[src/rtl/tm1638_pkg.sv]
// Shared types, command bytes and the digit-to-segment table for the TM1638 display driver.
package tm1638_pkg;

  typedef enum logic [3:0] {
    ST_IDLE     = 4'd0,
    ST_LOAD     = 4'd1,
    ST_STB_LOW  = 4'd2,
    ST_BIT_LOW  = 4'd3,
    ST_BIT_HIGH = 4'd4,
    ST_STB_HIGH = 4'd5,
    ST_GAP      = 4'd6,
    ST_DONE     = 4'd7,
    ST_WAIT     = 4'd8
  } state_t;

  localparam logic [7:0] CMD_DATA_WR = 8'h40;
  localparam logic [7:0] CMD_ADDR0   = 8'hC0;
  localparam logic [7:0] CMD_DISP_ON = 8'h88;
  localparam logic [7:0] SEG_BLANK   = 8'h00;
  localparam logic [7:0] SEG_DASH    = 8'h40;
  localparam logic [4:0] FRAME_BYTES = 5'd19;

  // Segment pattern in gfedcba order; anything that is not a decimal digit shows a dash.
  function automatic logic [7:0] digit_to_seg(input logic [3:0] digit);
    logic [7:0] seg;
    case (digit)
      4'd0:    seg = 8'h3F;
      4'd1:    seg = 8'h06;
      4'd2:    seg = 8'h5B;
      4'd3:    seg = 8'h4F;
      4'd4:    seg = 8'h66;
      4'd5:    seg = 8'h6D;
      4'd6:    seg = 8'h7D;
      4'd7:    seg = 8'h07;
      4'd8:    seg = 8'h7F;
      4'd9:    seg = 8'h6F;
      default: seg = SEG_DASH;
    endcase
    return seg;
  endfunction

  function automatic int max3(input int a, input int b, input int c);
    int m;
    m = (a > b) ? a : b;
    return (m > c) ? m : c;
  endfunction

endpackage

[src/rtl/seg7_encode.sv]
// One digit of 7-segment encoding; the blank flag only suppresses a real zero digit.
module seg7_encode
  import tm1638_pkg::*;
(
  input  logic [3:0] nibble,
  input  logic       blank,
  output logic [7:0] code
);

  // Blanking never hides an out-of-range nibble, which must still show its dash.
  always_comb begin
    code = SEG_BLANK;
    if (blank && (nibble <= 4'd9)) begin
      code = SEG_BLANK;
    end else begin
      code = digit_to_seg(nibble);
    end
  end

endmodule

[src/rtl/tm1638_bcd_display.sv]
// Periodically writes a 3-digit BCD value to a TM1638 module: data command, 16-byte RAM burst,
// display-control command, each in its own strobe group, bit-banged LSB first.
module tm1638_bcd_display
  import tm1638_pkg::*;
#(
  parameter int         CLK_DIV        = 4,
  parameter int         GAP_CYCLES     = 8,
  parameter int         REFRESH_CYCLES = 100000,
  parameter logic [2:0] BRIGHTNESS     = 3'd7,
  parameter bit         BLANK_LZ       = 1'b1
) (
  input  logic        clk,
  input  logic        rst,
  input  logic [11:0] bcd_in,
  output logic        tm_stb,
  output logic        tm_clk,
  output logic        tm_dio,
  output logic        busy,
  output logic        frame_done
);

  localparam int DIV_MAX = max3(CLK_DIV, GAP_CYCLES, REFRESH_CYCLES);
  localparam int DIV_W   = $clog2(DIV_MAX + 1);
  localparam logic [DIV_W-1:0] CLK_LAST = DIV_W'(CLK_DIV - 1);
  localparam logic [DIV_W-1:0] GAP_LAST = DIV_W'(GAP_CYCLES - 1);
  localparam logic [DIV_W-1:0] REF_LAST = DIV_W'(REFRESH_CYCLES - 1);
  localparam logic [DIV_W-1:0] DIV_ONE  = DIV_W'(1);
  localparam logic [DIV_W-1:0] DIV_ZERO = DIV_W'(0);

  state_t           state_r;
  logic [DIV_W-1:0] div_r;
  logic [2:0]       bit_cnt_r;
  logic [4:0]       byte_idx_r;
  logic [11:0]      bcd_r;

  logic       hund_blank_s, tens_blank_s;
  logic [7:0] hund_seg_s, tens_seg_s, ones_seg_s;
  logic [4:0] sel_idx_s;
  logic [2:0] sel_bit_s;
  logic [7:0] tx_byte_s;
  logic       group_last_s;

  assign hund_blank_s = BLANK_LZ && (bcd_r[11:8] == 4'd0);
  assign tens_blank_s = BLANK_LZ && (bcd_r[11:4] == 8'd0);

  seg7_encode u_hund (.nibble(bcd_r[11:8]), .blank(hund_blank_s), .code(hund_seg_s));
  seg7_encode u_tens (.nibble(bcd_r[7:4]),  .blank(tens_blank_s), .code(tens_seg_s));
  seg7_encode u_ones (.nibble(bcd_r[3:0]),  .blank(1'b0),         .code(ones_seg_s));

  // Point at the bit that goes on DIO at the next falling serial-clock edge.
  always_comb begin
    sel_idx_s = byte_idx_r;
    sel_bit_s = bit_cnt_r;
    if (state_r == ST_BIT_HIGH) begin
      sel_bit_s = bit_cnt_r + 3'd1;
      if (bit_cnt_r == 3'd7) begin
        sel_idx_s = byte_idx_r + 5'd1;
      end else begin
        sel_idx_s = byte_idx_r;
      end
    end else begin
      sel_bit_s = bit_cnt_r;
    end
  end

  // Frame byte mux: index 0 = G1, 1..17 = G2 (address cmd + RAM 0..15), 18 = G3.
  always_comb begin
    case (sel_idx_s)
      5'd0:    tx_byte_s = CMD_DATA_WR;
      5'd1:    tx_byte_s = CMD_ADDR0;
      5'd12:   tx_byte_s = hund_seg_s;
      5'd14:   tx_byte_s = tens_seg_s;
      5'd16:   tx_byte_s = ones_seg_s;
      5'd18:   tx_byte_s = CMD_DISP_ON | {5'd0, BRIGHTNESS};
      default: tx_byte_s = SEG_BLANK;
    endcase
  end

  assign group_last_s = (byte_idx_r == 5'd0) || (byte_idx_r == 5'd17) || (byte_idx_r == 5'd18);

  // Frame sequencer; every bus pin and status flag is a register.
  always_ff @(posedge clk) begin
    if (!rst) begin
      state_r    <= ST_IDLE;
      div_r      <= DIV_ZERO;
      bit_cnt_r  <= 3'd0;
      byte_idx_r <= 5'd0;
      bcd_r      <= 12'd0;
      tm_stb     <= 1'b1;
      tm_clk     <= 1'b1;
      tm_dio     <= 1'b1;
      busy       <= 1'b0;
      frame_done <= 1'b0;
    end else begin
      case (state_r)
        ST_IDLE: begin
          state_r <= ST_LOAD;
          busy    <= 1'b1;
        end
        ST_LOAD: begin
          bcd_r      <= bcd_in;
          byte_idx_r <= 5'd0;
          bit_cnt_r  <= 3'd0;
          div_r      <= DIV_ZERO;
          tm_stb     <= 1'b0;
          state_r    <= ST_STB_LOW;
        end
        ST_STB_LOW: begin
          if (div_r == CLK_LAST) begin
            div_r   <= DIV_ZERO;
            tm_clk  <= 1'b0;
            tm_dio  <= tx_byte_s[sel_bit_s];
            state_r <= ST_BIT_LOW;
          end else begin
            div_r <= div_r + DIV_ONE;
          end
        end
        ST_BIT_LOW: begin
          if (div_r == CLK_LAST) begin
            div_r   <= DIV_ZERO;
            tm_clk  <= 1'b1;
            state_r <= ST_BIT_HIGH;
          end else begin
            div_r <= div_r + DIV_ONE;
          end
        end
        ST_BIT_HIGH: begin
          if (div_r == CLK_LAST) begin
            div_r     <= DIV_ZERO;
            bit_cnt_r <= bit_cnt_r + 3'd1;
            if ((bit_cnt_r == 3'd7) && group_last_s) begin
              byte_idx_r <= byte_idx_r + 5'd1;
              state_r    <= ST_STB_HIGH;
            end else begin
              if (bit_cnt_r == 3'd7) begin
                byte_idx_r <= byte_idx_r + 5'd1;
              end else begin
                byte_idx_r <= byte_idx_r;
              end
              tm_clk  <= 1'b0;
              tm_dio  <= tx_byte_s[sel_bit_s];
              state_r <= ST_BIT_LOW;
            end
          end else begin
            div_r <= div_r + DIV_ONE;
          end
        end
        ST_STB_HIGH: begin
          if (div_r == CLK_LAST) begin
            div_r   <= DIV_ZERO;
            tm_stb  <= 1'b1;
            tm_dio  <= 1'b1;
            state_r <= ST_GAP;
          end else begin
            div_r <= div_r + DIV_ONE;
          end
        end
        ST_GAP: begin
          if (div_r == GAP_LAST) begin
            div_r <= DIV_ZERO;
            if (byte_idx_r == FRAME_BYTES) begin
              busy       <= 1'b0;
              frame_done <= 1'b1;
              state_r    <= ST_DONE;
            end else begin
              tm_stb  <= 1'b0;
              state_r <= ST_STB_LOW;
            end
          end else begin
            div_r <= div_r + DIV_ONE;
          end
        end
        ST_DONE: begin
          // The DONE cycle is the first idle cycle, so WAIT starts counting from one.
          frame_done <= 1'b0;
          if (REF_LAST == DIV_ZERO) begin
            div_r   <= DIV_ZERO;
            busy    <= 1'b1;
            state_r <= ST_LOAD;
          end else begin
            div_r   <= DIV_ONE;
            state_r <= ST_WAIT;
          end
        end
        ST_WAIT: begin
          if (div_r == REF_LAST) begin
            div_r   <= DIV_ZERO;
            busy    <= 1'b1;
            state_r <= ST_LOAD;
          end else begin
            div_r <= div_r + DIV_ONE;
          end
        end
        default: begin
          state_r    <= ST_IDLE;
          div_r      <= DIV_ZERO;
          tm_stb     <= 1'b1;
          tm_clk     <= 1'b1;
          tm_dio     <= 1'b1;
          busy       <= 1'b0;
          frame_done <= 1'b0;
        end
      endcase
    end
  end

endmodule

[config.mk]
export PLATFORM = asap7
export DESIGN_NAME = tm1638_bcd_display
export DESIGN_NICKNAME = d
export VERILOG_FILES = /design/src/rtl/tm1638_pkg.sv /design/src/rtl/seg7_encode.sv /design/src/rtl/tm1638_bcd_display.sv
export SDC_FILE = /design/constraint.sdc
export NUM_CORES = 1
export LEC_CHECK = 0
export BUFFER_PORTS_ARGS = -buffer_cell BUFx2_ASAP7_75t_R
export CAP_MARGIN = 10
export CORE_ASPECT_RATIO = 0.8
export CORE_UTILIZATION = 40
export CORNER = BC
export CTS_CLUSTER_SIZE = 12
export DETAILED_ROUTE_END_ITERATION = 16
export PLACE_DENSITY_LB_ADDON = 0.2
export SLEW_MARGIN = 20
export SYNTH_ARGS = -nofsm -noshare
export SYNTH_HDL_FRONTEND = slang
export SYNTH_HIERARCHICAL = 1
export SYNTH_MINIMUM_KEEP_SIZE = 0
export SYNTH_SLANG_ARGS = --single-unit
[constraint.sdc]
# times in ps, capacitances in fF
create_clock -name clk -period 470 [get_ports clk]
set_input_delay 94 -clock clk [delete_from_list [all_inputs] [get_ports clk]]
set_output_delay 94 -clock clk [all_outputs]
set_load 1 [all_outputs]
# After elaboration in Yosys (flattened, before gate mapping)
# Memories as Yosys holds them, arrays and structs flattened. A register that Yosys moved wholly into a read port is not among the register bits.
# Cells that the tools add are included.
word_totals:
  ff_bits: 46
  rom_bits: 336
  out_inout_bits: 5
  word_cells: 128
  n_memories: 3
classes:
  addsub: 3
  order_cmp: 3
  eq_ne: 29
  muxes: 51
  bitwise_logic: 5
  n_reduce_logical: 24
memory_table:
  columns: ["memory", "depth", "width", "rd", "rd_clocked_by_memory_dff", "wr", "line", "rtl"]
  rows:
  - ["(no name shown)", 16, 7, 1, 1, 0, "tm1638_pkg.sv:26", "case (digit)"]
  - ["(no name shown)", 16, 7, 1, 1, 0, "tm1638_pkg.sv:26", null]
  - ["(no name shown)", 16, 7, 1, 1, 0, "tm1638_pkg.sv:26", null]
ops:
  columns: ["op", "n"]
  rows:
  - ["17-bit case mux with 5 select lines", 1]
  - ["17-bit 2-to-1 mux", 3]
  - ["4-bit 2-to-1 mux", 12]
  - ["8-bit case mux with 6 select lines", 1]
  - ["4-bit case mux with 9 select lines", 1]
  - ["5-bit == test, second input constant", 5]
  - ["6-bit OR reduction", 4]
  - ["5-bit 2-to-1 mux", 4]
  - ["17-bit by 1-bit adder with 17-bit output, second input constant", 1]
  - ["17-bit == test, second input constant", 1]
  - ["17-bit by 2-bit == test with 1-bit output, second input constant", 1]
  - ["17-bit by 3-bit == test with 1-bit output, second input constant", 1]
  - ["4-bit by 3-bit == test with 1-bit output, second input constant", 4]
  - ["8-bit 2-to-1 mux", 2]
  - ["2-bit inequality test, second input constant", 8]
  - ["1-bit case mux with 4 select lines", 4]
  - ["1-bit 2-to-1 mux", 15]
  - ["3-bit 2-to-1 mux", 4]
  - ["5-bit by 4-bit == test with 1-bit output, second input constant", 2]
  - ["5-bit logical NOT", 2]
  - ["5-bit case mux with 2 select lines", 1]
  - ["5-bit AND reduction", 2]
  - ["4-bit by 2-bit == test with 1-bit output, second input constant", 2]
  - ["4-bit <= comparator, second input constant", 2]
  - ["other kinds (23)", 32]

# Logic depth before layout (Yosys ltp)
# Gate-level depths: netlist of the first run.
logic_depth:
  word_depth: 10
  ltp_mapped: 11
  ltp_nobuf: 10

# Hierarchy
# Netlist of the first run, hierarchy kept.
by_module_without_submodules:
  columns: ["mod", "instances", "cells_per_inst", "area_each_um2", "seq_area_each_um2"]
  rows:
  - ["tm1638_bcd_display", 1, 366, 43.930, 13.414]
  - ["seg7_encode at u_hund ...", 2, 36, 3.280, 0.000]
  - ["seg7_encode at u_ones", 1, 33, 3.193, 0.000]

# Worst setup path after synthesis of the first run
# No wires, ideal clock.
synth_timing:
  path_kind: "register to register"
  startpoint: "reg div_r[3]"
  endpoint: "reg div_r[15]"
  arrival_time_ps: 255.0
  required_time_ps: 455.0
  setup_slack_ps: 200.0
  path_stages_with_launch: 8
  synth_period_minus_slack_ps: 270.0
  path_cell_list: "DFFHQNx1 OR5x1 OR5x1 OR5x1 OR3x1 OR2x2 XOR2x2 AND2x2"
synth_via:
  elab_chain_len: 3
  word_cells_on_any_way: 8
synth_lines:
  columns: ["item", "line", "rtl"]
  rows:
  - ["start, declared", "tm1638_bcd_display.sv:31", "logic [DIV_W-1:0] div_r;"]
  - ["start signal, assigned", "tm1638_bcd_display.sv:115", "div_r <= div_r + DIV_ONE;"]
  - ["start signal, assigned", "tm1638_bcd_display.sv:124", "div_r <= div_r + DIV_ONE;"]
  - ["start signal, assigned", "tm1638_bcd_display.sv:145", "div_r <= div_r + DIV_ONE;"]
  - ["17-bit by 1-bit adder with 17-bit output (tied with other cells)", null, null]
  - ["17-bit 2-to-1 mux, on equally long branches", null, null]
  - ["17-bit case mux with 5 select lines (*)", "tm1638_bcd_display.sv:95", "case (state_r)"]
# Mark *: on every way between the ends. The rest lies on a longest branch, timed or not.
# A chain may end at the register's enable or synchronous reset.

# Final worst setup path of the first run
layout_timing:
  startpoint: "reg state_r[2]"
  endpoint: "reg tm_dio"
layout_via:
  elab_chain_len: 9
  word_cells_on_any_way: 31
layout_lines:
  columns: ["item", "line", "rtl"]
  rows:
  - ["start, declared", "tm1638_bcd_display.sv:30", "state_t state_r;"]
  - ["start signal, assigned", "tm1638_bcd_display.sv:84", "state_r <= ST_IDLE;"]
  - ["start signal, assigned", "tm1638_bcd_display.sv:97", "state_r <= ST_LOAD;"]
  - ["start signal, assigned", "tm1638_bcd_display.sv:106", "state_r <= ST_STB_LOW;"]
  - ["4-bit by 3-bit == test with 1-bit output", "tm1638_bcd_display.sv:54, tm1638_bcd_display.sv:95", null]
  - ["5-bit 2-to-1 mux", "tm1638_bcd_display.sv:54", "if (state_r == ST_BIT_HIGH) begin"]
  - ["5-bit == test (tied with other cells)", "tm1638_bcd_display.sv:68", "case (sel_idx_s)"]
  - ["8-bit case mux with 6 select lines", "tm1638_bcd_display.sv:68", null]
  - ["1-bit binary-select mux with 3-bit select", "tm1638_bcd_display.sv:112, tm1638_bcd_display.sv:141", null]
  - ["1-bit 2-to-1 mux (not written as such)", "tm1638_bcd_display.sv:112, tm1638_bcd_display.sv:141", null]
  - ["1-bit 2-to-1 mux", "tm1638_bcd_display.sv:131", "if ((bit_cnt_r == 3'd7) && group_last_s) begin"]
  - ["1-bit 2-to-1 mux", "tm1638_bcd_display.sv:128", "if (div_r == CLK_LAST) begin"]
  - ["1-bit case mux with 4 select lines", "tm1638_bcd_display.sv:95", null]
  - ["end signal, assigned", "tm1638_bcd_display.sv:112", "tm_dio <= tx_byte_s[sel_bit_s];"]
  - ["end signal, assigned", "tm1638_bcd_display.sv:141", "tm_dio <= tx_byte_s[sel_bit_s];"]
  - ["end, declared", "tm1638_bcd_display.sv:17", "output logic tm_dio,"]
# Several ways; a longest one is shown, not always the timed one. The select of a mux whose other input is x is not followed.

==> flow_metrics.env, run 1 <==
export IMPL_switchingPower_mw=0.327
export IMPL_diodes=0
export IMPL_ys_seq_area_frac=0.250
export IMPL_cp_startpoint="state_r[2]"
export IMPL_boundaryPins=19
export IMPL_drive_above_1_share=0.332
export IMPL_finalSetupViolCount=0
export IMPL_synth_nets=485
export IMPL_dieArea_um2=185
export IMPL_hp_class="register to register"
export IMPL_wl_m2_um=497
export IMPL_grtUsageTotal=0.0716
export IMPL_r2r_start="state_r[2]"
export IMPL_post_cts_resized=0
export IMPL_dp_cells=532
export IMPL_cts_root_buf="BUFx4"
export IMPL_clk_pin_slew_ps=20
export IMPL_rr_worst_depth=7
export IMPL_grt_max_degree=34
export IMPL_period_needed_ps=307
export IMPL_vdd_ir_drop_max_mv=3.22
export IMPL_syn_avg_cell_area_um2=0.114
export IMPL_cp_num_buf_inv=1
export IMPL_drv_slew=0
export IMPL_first_pass_iters=4
export IMPL_postRouteAntennaNets=0
export IMPL_dp_hpwl_um=793
export IMPL_synth_cells=471
export IMPL_grt_pass1_vias=3685
export IMPL_cts_buffers_inserted=5
export IMPL_vias_per_cell=7.66
export IMPL_rrSetupSlack_ps=163
export IMPL_grt_overflow=0
export IMPL_criticalPathCategory="register to register"
export IMPL_slew_headroom=0.685
export IMPL_p_int_mw=0.485
export IMPL_critPathArrivalTime_ps=351
export IMPL_drcViolationCount=0
export IMPL_finalClockSkew_ps=2.96
export IMPL_dr_total_vias=4138
export IMPL_port_buffers=18
export IMPL_path_depth=7
export IMPL_fin_area_um2=55.6
export IMPL_pwr_share_comb=0.563
export IMPL_power_density_mw_per_mm2=14600
export IMPL_period_share=0.652
export IMPL_crit_required_ps=515
export IMPL_finalWirelength_mm=1.08
export IMPL_rows=38
export IMPL_path_cells="INVx1, AND3x1, AO32x1, OA211x2, OR5x1, OA211x2, OA31x2"
export IMPL_wl_m3_um=484
export IMPL_grt_pass1_wl_mm=1.75
export IMPL_rr_endpoint="tm_dio"
export IMPL_maxCapViolations=0
export IMPL_seqPwrFrac=0.268
export IMPL_dpl_instance_area_um2=54.2
export IMPL_ys_seq_elements=46
export IMPL_p_leak_nw=38.0
export IMPL_tightest_slew_ps=101
export IMPL_postCtsSetupBuffers=0
export IMPL_ctsHoldBuffers=0
export IMPL_cts_sink_count=46
export IMPL_path_max_fanout=19
export IMPL_cp_start_kind="register"
export IMPL_wl_m4_um=80
export IMPL_clock_fmax_mhz=3260
export IMPL_crit_family="compound AO/OA/AOI/OAI gates"
export IMPL_end_kind="register"
export IMPL_clockBufferDepth=2
export IMPL_max_stage_delay_ps=80
export IMPL_cts_tree="built"
export IMPL_worstSkewPairLatency_ps=45
export IMPL_ys_warn_count=35
export IMPL_nets=477
export IMPL_final_cell_count_no_fill=540
export IMPL_cts_max_level=2
export IMPL_die_x_um=15.0
export IMPL_final_util=0.420
export IMPL_hold_viol=0
export IMPL_synth_distinct_cells=41
export IMPL_start_util=0.405
export IMPL_cpMostUsedCell="OA211x2"
export IMPL_pwr_share_clk=0.169
export IMPL_critPathSlowestCell="DFFHQNx1"
export IMPL_wl_per_cell_um=2.01
export IMPL_drtIter0Drc=89
export IMPL_gp_congestion=0.531
export IMPL_syn_area_um2=53.7
export IMPL_chipHeight_um=12.4
export IMPL_setup_tns_ps=0
export IMPL_rsz0062_at_grt="false"
export IMPL_p_sw_frac=0.403
export IMPL_syn_to_final_growth_pct=3.58
export IMPL_run_status="completed"
export IMPL_crit_path_end="tm_dio"
export IMPL_core_area_um2=132
==> cells by family (layout without fill, tap and decap cells) <==
logic type / Yosys count / count (layout) / share of synthesized area
DFF: 46 / 46 / 0.250
buffers and inverters: 84 / 77 / 0.0994
and+or+nand+nor: 187 / 187 / 0.326
AOI/OAI and AO/OA: 139 / 139 / 0.288
other: 4 / 4 / 0.00326
xor gates and xnor gates: 11 / 11 / 0.0329
==> per-stage QoR <==
step / power [mW] / hold slack (ps) / setup WS [ps]
after floorplan: 0.664 / 44.4 / 200
after global placement: 0.678 / 44.6 / 167
after detailed placement: 0.679 / 45.2 / 163
after CTS: 0.814 / 45.5 / 165
after global routing: 0.843 / 47.7 / 154
final: 0.813 / 44.5 / 163
==> synth_stat cells <==
master	n	area, µm²
OA31x2	1	0.219
TIELOx1	4	0.175
AND2x2	25	2.19
OA22x2	1	0.146
BUFx6f	7	1.02
AOI211x1	1	0.175
OR3x1	24	2.10
XOR2x2	6	0.962
AO221x1	5	0.729
OAI22x1	1	0.146
AND5x1	3	0.350
AO22x1	4	0.525
OA21x2	33	3.37
OA211x2	23	2.68
AOI21x1	14	1.63
OR2x2	21	1.84
AOI221x1	2	0.408
OAI21x1	15	1.75
OR3x2	1	0.102
AO21x1	31	2.71
BUFx2	18	1.31
AND4x1	15	1.53
AO32x1	5	0.583
OR4x1	4	0.408
BUFx3	7	0.612
NOR3x1	1	0.160
DFFHQNx1	46	13.4
OR5x1	8	0.933
AND3x2	1	0.102
INVx2	3	0.175
OR2x6	3	0.525
XNOR2x2	5	0.802
AND4x2	2	0.233
AO21x2	1	0.102
INVx1	48	2.10
AO33x2	2	0.292
NAND2x1	25	2.19
NOR2x1	9	0.787
BUFx4f	1	0.117
NAND3x1	2	0.321
AND3x1	43	3.76
==> power by group through the flow <==
stage / sequential (mW) / combinational (mW) / clock (mW)
after floorplan: 0.211 / 0.453 / 0
after global placement: 0.224 / 0.454 / 0
after detailed placement: 0.224 / 0.455 / 0
after CTS: 0.217 / 0.457 / 0.139
after global routing: 0.219 / 0.480 / 0.143
final: 0.218 / 0.457 / 0.138
==> how the worst min path moves through the flow <==
stage | start | end | slack [ps] | cells after the start
2_1_floorplan | busy | busy | 44 | 2
3_3_place_gp | tm_clk | tm_clk | 45 | 3
3_5_place_dp | tm_clk | tm_clk | 45 | 3
4_1_cts | tm_clk | tm_clk | 45 | 3
5_1_grt | tm_clk | tm_clk | 48 | 3
6_report | tm_clk | tm_clk | 45 | 3
==> layout make-up <==
class	count	area [µm²]
inverters	51	2.27
flip-flops and latches	46	13.4
multi-input cells	337	34.8
well taps	76	2.22
clock buffers	7	1.39
tie cells	4	0.175
repair buffers	18	1.31
clock inverters	1	0.0729
fillers	653	76.8
==> registers in the layout, indices dropped and copies added (netlist names) <==
signal and count:
state_r 4, div_r 17, tm_stb 1, tm_clk 1
bit_cnt_r 3, byte_idx_r 5, bcd_r 12, busy 1
frame_done 1, tm_dio 1
==> cell usage in the layout (no fill, tap or decap), drive strengths merged <==
| cell | n |
|---|---|
| AND2 | 25 |
| AND3 | 44 |
| AND4 | 17 |
| AND5 | 3 |
| AO21 | 32 |
| AO22 | 4 |
| AO221 | 5 |
| AO32 | 5 |
| AO33 | 2 |
| AOI21 | 14 |
| AOI211 | 1 |
| AOI221 | 2 |
| BUF | 25 |
| DFFHQN | 46 |
| INV | 52 |
| NAND2 | 25 |
| NAND3 | 2 |
| NOR2 | 9 |
| NOR3 | 1 |
| OA21 | 33 |
| OA211 | 23 |
| OA22 | 1 |
| OA31 | 1 |
| OAI21 | 15 |
| OAI22 | 1 |
| OR2 | 24 |
| OR3 | 25 |
| OR4 | 4 |
| OR5 | 8 |
| TIELO | 4 |
| XNOR2 | 5 |
| XOR2 | 6 |
==> worst reg2reg max path, stage by stage (launching register included) <==
cell	delay [ps]
DFFHQNx1	80
INVx1	52
AND3x1	29
AO32x1	38
OA211x2	35
OR5x1	30
OA211x2	27
OA31x2	17
==> per-layer routing <==
metal  part of all wire  GRT usage  up-vias
M1                    -          -     1651
M2                 0.46      0.184     2247
M3                 0.45      0.130      216
M4                0.074     0.0181       24
M5                0.019     0.0180        0
M6                    0          0        0
M7                    0          0        -
No activity file was read; power rests on OpenSTA's default activity.
==> run 2: changes to the inputs <==
- ABC_AREA: not set -> 1
- clock period: 470 -> 250 ps (I/O delays scaled with it)
==> run 2 against run 1 <==
The flow now finishes with violations (negative setup slack); via count increased by 4.0%; flip-flop and latch count unchanged; sequential power increased by 110%; clock power increased by 49%; fmax increased by 23%; design area increased by 20%; clock skew increased by 0.36 ps; setup slack got worse by 160 ps; non-clock buffer count increased by 71; global-route usage decreased by 0.14 points; cell count increased by 25%; sequential share of layout area decreased by 4.0 points.
==> flow_metrics.env, run 2 <==
export IMPL_grt_max_degree=29
export IMPL_boundaryPins=19
export IMPL_cts_tree="built"
export IMPL_largest_register="div_r"
export IMPL_syn_area_um2=57.1
export IMPL_core_area_um2=140
export IMPL_chipHeight_um=12.7
export IMPL_grt_pass1_wl_mm=1.80
export IMPL_cts_sink_count=46
export IMPL_synth_xor_area_frac=0.0141
export IMPL_synth_compound_area_frac=0.276
export IMPL_die_x_um=15.4
export IMPL_grt_pass1_vias=4033
export IMPL_diodes=0
export IMPL_drv_slew=0
export IMPL_drtIter0Drc=76
export IMPL_cp_start_kind="register"
export IMPL_cts_buffers_inserted=5
export IMPL_first_pass_iters=3
export IMPL_grtUsageTotal=0.0702
export IMPL_cpMostUsedCell="OAI21x1"
export IMPL_gp_congestion=0.545
export IMPL_worstSkewPairLatency_ps=45
export IMPL_ys_warn_count=35
export IMPL_yosysTopAreaCellShare=0.235
export IMPL_layout_common_cells="INVx1, BUFx3, NAND2x1"
export IMPL_ys_seq_area_frac=0.235
export IMPL_synth_distinct_cells=32
export IMPL_cts_root_buf="BUFx4"
export IMPL_wl_per_cell_um=1.57
export IMPL_synth_comb_area_leader="simple AND/OR/NAND/NOR gates"
export IMPL_wl_m2_um=490
export IMPL_clock_fmax_mhz=4000
export IMPL_p_leak_nw=47.2
export IMPL_finalWirelength_mm=1.06
export IMPL_nets=608
export IMPL_clk_pin_slew_ps=22
export IMPL_synth_top_cell_by_area="DFFHQNx1"
export IMPL_largest_register_ffs=17
export IMPL_wl_m4_um=65
export IMPL_postRouteAntennaNets=0
export IMPL_slew_headroom=0.819
export IMPL_clockBufferDepth=2
export IMPL_max_stage_delay_ps=43
export IMPL_power_density_mw_per_mm2=34200
export IMPL_run_status="complete, but fails checks"
export IMPL_rsz0062_at_grt="true"
export IMPL_finalSetupViolCount=1
export IMPL_synth_cells=520
export IMPL_path_cells="INVx2, NOR2x2, NAND2x2, BUFx3, BUFx3, XOR2x2, INVx2, AOI21x1, OAI21x1, OAI21x1, NOR2x1, OAI21x1, NAND2x1, OAI21x1, NAND2x1"
export IMPL_maxCapViolations=0
export IMPL_synth_top_flop_cell="DFFHQNx1"
export IMPL_start_util=0.408
export IMPL_path_max_fanout=6
export IMPL_vdd_ir_drop_max_mv=7.65
export IMPL_syn_to_final_growth_pct=17.0
export IMPL_rows=39
export IMPL_hp_class="input port to register"
export IMPL_dp_hpwl_um=853
export IMPL_critPathArrivalTime_ps=294
export IMPL_period_share=1.00
export IMPL_fin_ws_ps=-0.220
export IMPL_synth_fa_ha_area_frac=0
export IMPL_yosys_top_cells_area="DFFHQNx1, AOI21x1, NAND2x1, OA21x2, INVx1"
export IMPL_synth_nets=534
export IMPL_ys_seq_elements=46
export IMPL_power_mw=2.28
export IMPL_finalClockSkew_ps=3.32
export IMPL_dr_total_vias=4303
export IMPL_place_ws_ps=-11.9
export IMPL_syn_avg_cell_area_um2=0.110
export IMPL_reg_top3="div_r: 17 flops, bcd_r: 12 flops, byte_idx_r: 5 flops"
export IMPL_port_buffers=18
export IMPL_criticalPathCategory="register to register"
export IMPL_wl_m3_um=477
export IMPL_end_kind="register"
export IMPL_hold_viol=0
export IMPL_ctsHoldBuffers=0
export IMPL_tightest_slew_ps=57.8
export IMPL_drcViolationCount=0
export IMPL_drive_above_1_share=0.356
export IMPL_period_needed_ps=250
export IMPL_synth_simple_area_share=0.351
export IMPL_grt_overflow=0
export IMPL_crit_required_ps=294
export IMPL_violations="negative setup slack"
export IMPL_critPathSlowestCell="DFFHQNx1"
export IMPL_yosysMostFrequentCell="INVx1"
export IMPL_layout_commonest_cell="INVx1"
export IMPL_synthTopCellsByCount="INVx1, NAND2x1, DFFHQNx1, NOR2x1, AOI21x1"
export IMPL_vias_per_cell=6.39
export IMPL_async_reset_ff_frac=0
export IMPL_cts_max_level=2
export IMPL_dieArea_um2=195
run 2: changes by cell type in the layout (fill, tap and decap cells not counted), moves of 13 or more:
cell | before | now
AND3x1 | 43 | 30
AOI21x1 | 14 | 41
BUFx3 | 0 | 69
INVx1 | 48 | 85
NAND2x1 | 25 | 45
NAND2x2 | 0 | 13
NOR2x1 | 9 | 41
OA211x2 | 23 | 6
OAI21x1 | 15 | 30
OR2x2 | 21 | 1
OR3x1 | 24 | 2
run 2: layer usage:
layer | vias to the layer above | part of all wire | GRT usage
M3 | 158 | 0.45 | 0.125
M7 | - | 0 | 0
M4 | 23 | 0.062 | 0.0184
M6 | 0 | 0 | 0
M5 | 0 | 0.021 | 0.0149
M1 | 1822 | - | -
M2 | 2300 | 0.46 | 0.186
run 2: area by class of cell:
class                           count  area (µm²)
Fill cell                         725        73.1
Multi-Input combinational cell    349        37.6
Sequential cell                    46        13.4
Timing Repair Buffer               89        7.64
Inverter                           99        4.58
Tap cell                           78        2.27
Clock buffer                        7        1.02
Tie cell                            4       0.175
Clock inverter                      1      0.0729
run 2: worst paths after layout:
check	from	endpoint	slack [ps]	cells after the start
setup / recovery	state_r[3]	tm_dio	-0.2	15
hold / removal	bcd_in[7]	bcd_r[7]	17	2
hold reg to reg	div_r[1]	div_r[1]	47	2
setup reg to reg	state_r[3]	tm_dio	-0.2	15
run 2: cells by family after synthesis:
group / count (synthesis)
flip-flops: 46
AO/OA/AOI/OAI: 146
AND/OR/NAND/NOR: 197
XOR/XNOR: 5
other: 4
buffers and inverters: 122
run 2: what timing repair did:
item,4_1_cts,5_1_grt
pin swaps,2,12
endpoints found under the setup margin,1,10
setup buffers,1,8
resized for setup,5,8
cloned,1,0
run 2: critical path, delay by kind of cell (launching register included):
kind,cells,cell delay (ps)
simple gates,5,54
xor+xnor,1,32
compound gates,5,59
flops,1,43
buf+inv,4,59
run 2: power by group:
part / internal (mW) / switching [mW] / total (mW)
Combinational: 0.693 / 0.932 / 1.62
Sequential: 0.404 / 0.0480 / 0.452
Clock: 0.108 / 0.0979 / 0.206
Total: 1.21 / 1.08 / 2.28
run 2: through the flow:
step | area [µm²] | setup TNS (ps) | std cells | hold slack, ps | utilization
global placement | 64.1 | -6.74 | 655 | 45.5 | 0.459
floorplan | 57.4 | -24.8 | 520 | 44.8 | -
global route | 66.8 | -11.0 | 673 | 14.4 | 0.477
finish | 66.8 | -0.220 | 673 | 16.9 | 0.477
detailed placement | 64.1 | -12.9 | 655 | 46.8 | 0.459
CTS | 65.6 | 0 | 665 | 16.2 | 0.469
==> run 3: changes to the inputs <==
- CAP_MARGIN: 10 -> not set
- CORE_UTILIZATION: 40 -> 45
- SYNTH_HIERARCHICAL: 1 -> not set
- SYNTH_MINIMUM_KEEP_SIZE: 0 -> not set
==> run 3 against run 2 <==
The run still ends with negative setup slack unresolved; sequential power grew 58%; synthesized cell count increased by 1.3%; design area increased by 9.4%; setup slack got worse by 0.87 ps; fmax down 0.35%; total power grew 13%; die area is 2.9% lower; critical endpoint unchanged; utilization grew 6.8 points; critical path depth decreased by 2.
==> flow_metrics.env, run 3 <==
export IMPL_syn_to_final_growth_pct=17.8
export IMPL_period_needed_ps=251
export IMPL_critPathArrivalTime_ps=298
export IMPL_power_density_mw_per_mm2=35400
export IMPL_slew_headroom=0.787
export IMPL_clk_pin_slew_ps=18
export IMPL_run_status="complete, but fails checks"
export IMPL_grt_overflow=0
export IMPL_grt_pass1_vias=4099
export IMPL_finalSetupViolCount=1
export IMPL_dr_total_vias=4465
export IMPL_path_max_fanout=9
export IMPL_vias_per_cell=6.45
export IMPL_pwr_share_clk=0.128
export IMPL_hp_class="input port to register"
export IMPL_cts_root_buf="BUFx4"
export IMPL_dp_hpwl_um=856
export IMPL_clock_fmax_mhz=3980
export IMPL_grt_pass1_wl_mm=1.83
export IMPL_worstSkewPairLatency_ps=48
export IMPL_tightest_slew_ps=68.2
export IMPL_pwr_share_comb=0.596
export IMPL_start_util=0.463
export IMPL_chipHeight_um=12.5
export IMPL_drv_slew=0
export IMPL_layout_common_cells="INVx1, BUFx3, DFFHQNx1"
export IMPL_syn_area_um2=62.0
export IMPL_drtIter0Drc=67
export IMPL_maxCapViolations=0
export IMPL_yosysMostFrequentCell="INVx1"
export IMPL_crit_required_ps=296
export IMPL_layout_commonest_cell="INVx1"
export IMPL_violations="negative setup slack"
export IMPL_yosysTopAreaCellShare=0.315
export IMPL_gp_congestion=0.567
export IMPL_wl_per_cell_um=1.61
export IMPL_power_mw=2.59
export IMPL_postRouteAntennaNets=0
export IMPL_grt_max_degree=26
export IMPL_syn_avg_cell_area_um2=0.118
export IMPL_cts_tree="built"
export IMPL_dpl_instance_area_um2=69.7
export IMPL_crit_path_end="tm_dio"
export IMPL_ys_seq_area_frac=0.315
export IMPL_synth_nets=541
export IMPL_cts_buffers_inserted=9
export IMPL_p_leak_nw=50.7
export IMPL_drcViolationCount=0
export IMPL_fin_ws_ps=-1.09
export IMPL_place_ws_ps=-8.16
export IMPL_p_int_mw=1.51
export IMPL_diodes=0
export IMPL_port_buffers=18
export IMPL_rsz0062_at_grt="true"
export IMPL_ys_seq_elements=67
export IMPL_ys_warn_count=1
export IMPL_rrSetupSlack_ps=-1
export IMPL_clockBufferDepth=2
export IMPL_finalClockSkew_ps=2.95
export IMPL_r2r_start="state_r[1]"
export IMPL_criticalPathCategory="register to register"
export IMPL_yosys_top_cells_area="DFFHQNx1, NOR2x1, NAND2x1, INVx1, AOI21x1"
export IMPL_rr_worst_depth=13
export IMPL_synth_top_flop_cell="DFFHQNx1"
export IMPL_rows=38
export IMPL_cp_startpoint="state_r[1]"
export IMPL_vdd_ir_drop_max_mv=7.31
export IMPL_switchingPower_mw=1.08
export IMPL_setup_tns_ps=-1.09
export IMPL_drive_above_1_share=0.383
export IMPL_cts_sink_count=67
export IMPL_fin_area_um2=73.1
export IMPL_cp_start_kind="register"
export IMPL_p_sw_frac=0.416
export IMPL_final_util=0.545
export IMPL_synth_cells=527
export IMPL_end_kind="register"
export IMPL_core_area_um2=134
export IMPL_rr_endpoint="tm_dio"
export IMPL_grtUsageTotal=0.0754
export IMPL_hold_viol=0
export IMPL_first_pass_iters=4
export IMPL_seqPwrFrac=0.275
export IMPL_finalWirelength_mm=1.12
export IMPL_die_x_um=15.1
export IMPL_synth_distinct_cells=31
export IMPL_synth_top_cell_by_area="DFFHQNx1"
export IMPL_boundaryPins=19
export IMPL_nets=625
export IMPL_cts_max_level=3
export IMPL_synthTopCellsByCount="INVx1, DFFHQNx1, NOR2x1, NAND2x1, AO21x1"
export IMPL_async_reset_ff_frac=0
export IMPL_dieArea_um2=189
export IMPL_period_share=1.00
run 3: changes by cell type in the layout (fill, tap and decap cells not counted), sizes merged, moves of 8 or more:
cell,change
AND2,+8
AND3,-16
AOI21,-12
BUF,+9
DFFHQN,+21
INV,-11
NAND3,-10
OA211,+18
XOR2,+8
run 3: stage by stage:
| step | hold WS (ps) | cells |
|---|---|---|
| finish | 21.7 | 692 |
| global route | 19.3 | 692 |
| CTS | 19.8 | 682 |
| detailed placement | 37.0 | 664 |
| global placement | 36.3 | 664 |
| floorplan | 35.1 | 527 |
run 3: cell families (layout without fill, tap and decap cells):
kind of cell	after synthesis	after routing	synth area share
buffers and inverters	106	195	0.0917
XOR/XNOR	13	13	0.0336
AND/OR/NAND/NOR	190	190	0.299
AO/OA/AOI/OAI	151	151	0.261
flip-flops	67	67	0.315
run 3: worst min path at each step:
stage          startpoint         to  slack [ps]  cells after the start
2_1_floorplan        busy       busy          35                      1
3_3_place_gp         busy       busy          36                      1
3_5_place_dp         busy       busy          37                      1
4_1_cts        bcd_in[11]  bcd_r[11]          20                      3
5_1_grt        bcd_in[11]  bcd_r[11]          19                      3
6_report       bcd_in[11]  bcd_r[11]          22                      3
run 3: metal layers:
metal	global-route usage	wire, µm
M2	0.192	535
M3	0.134	490
M4	0.0256	76
M5	0.0171	14
M6	0	0
M7	0	0
run 3: what timing repair did:
item	4_1_cts	5_1_grt
resized for setup	0	10
endpoints found under the hold margin	0	0
gates cloned	0	3
pin swaps	2	6
endpoints found under the setup margin	1	19
setup buffers	2	7
hold buffers	0	0
run 3: layout make-up:
class / instances / area (µm²)
Sequential cell: 67 / 19.6
Fill cell: 677 / 61.0
Inverter: 85 / 3.94
Clock inverter: 5 / 0.714
Clock buffer: 11 / 1.43
Tap cell: 76 / 2.22
Timing Repair Buffer: 94 / 8.31
Multi-Input combinational cell: 354 / 36.9
run 3: power by group through the flow:
stage	Sequential [mW]	Combinational (mW)	Clock, mW
after CTS	0.715	1.50	0.338
after detailed placement	0.732	1.49	0
after global placement	0.732	1.49	0
after global routing	0.719	1.61	0.350
final	0.713	1.54	0.332
after floorplan	0.723	1.22	0
run 3: worst max-delay path: stages, from the launching register on:
cell and delay [ps]:
DFFHQNx2 49, NAND2x2 16, NOR2x2 23, OAI21x1 17
OAI21x1 24, NOR2x2 19, NAND2x2 18, NOR2x2 15
AOI22x1 16, NAND2x1 9, AOI21x1 10, OAI21x1 9
OAI21x1 13, NAND2x2 6
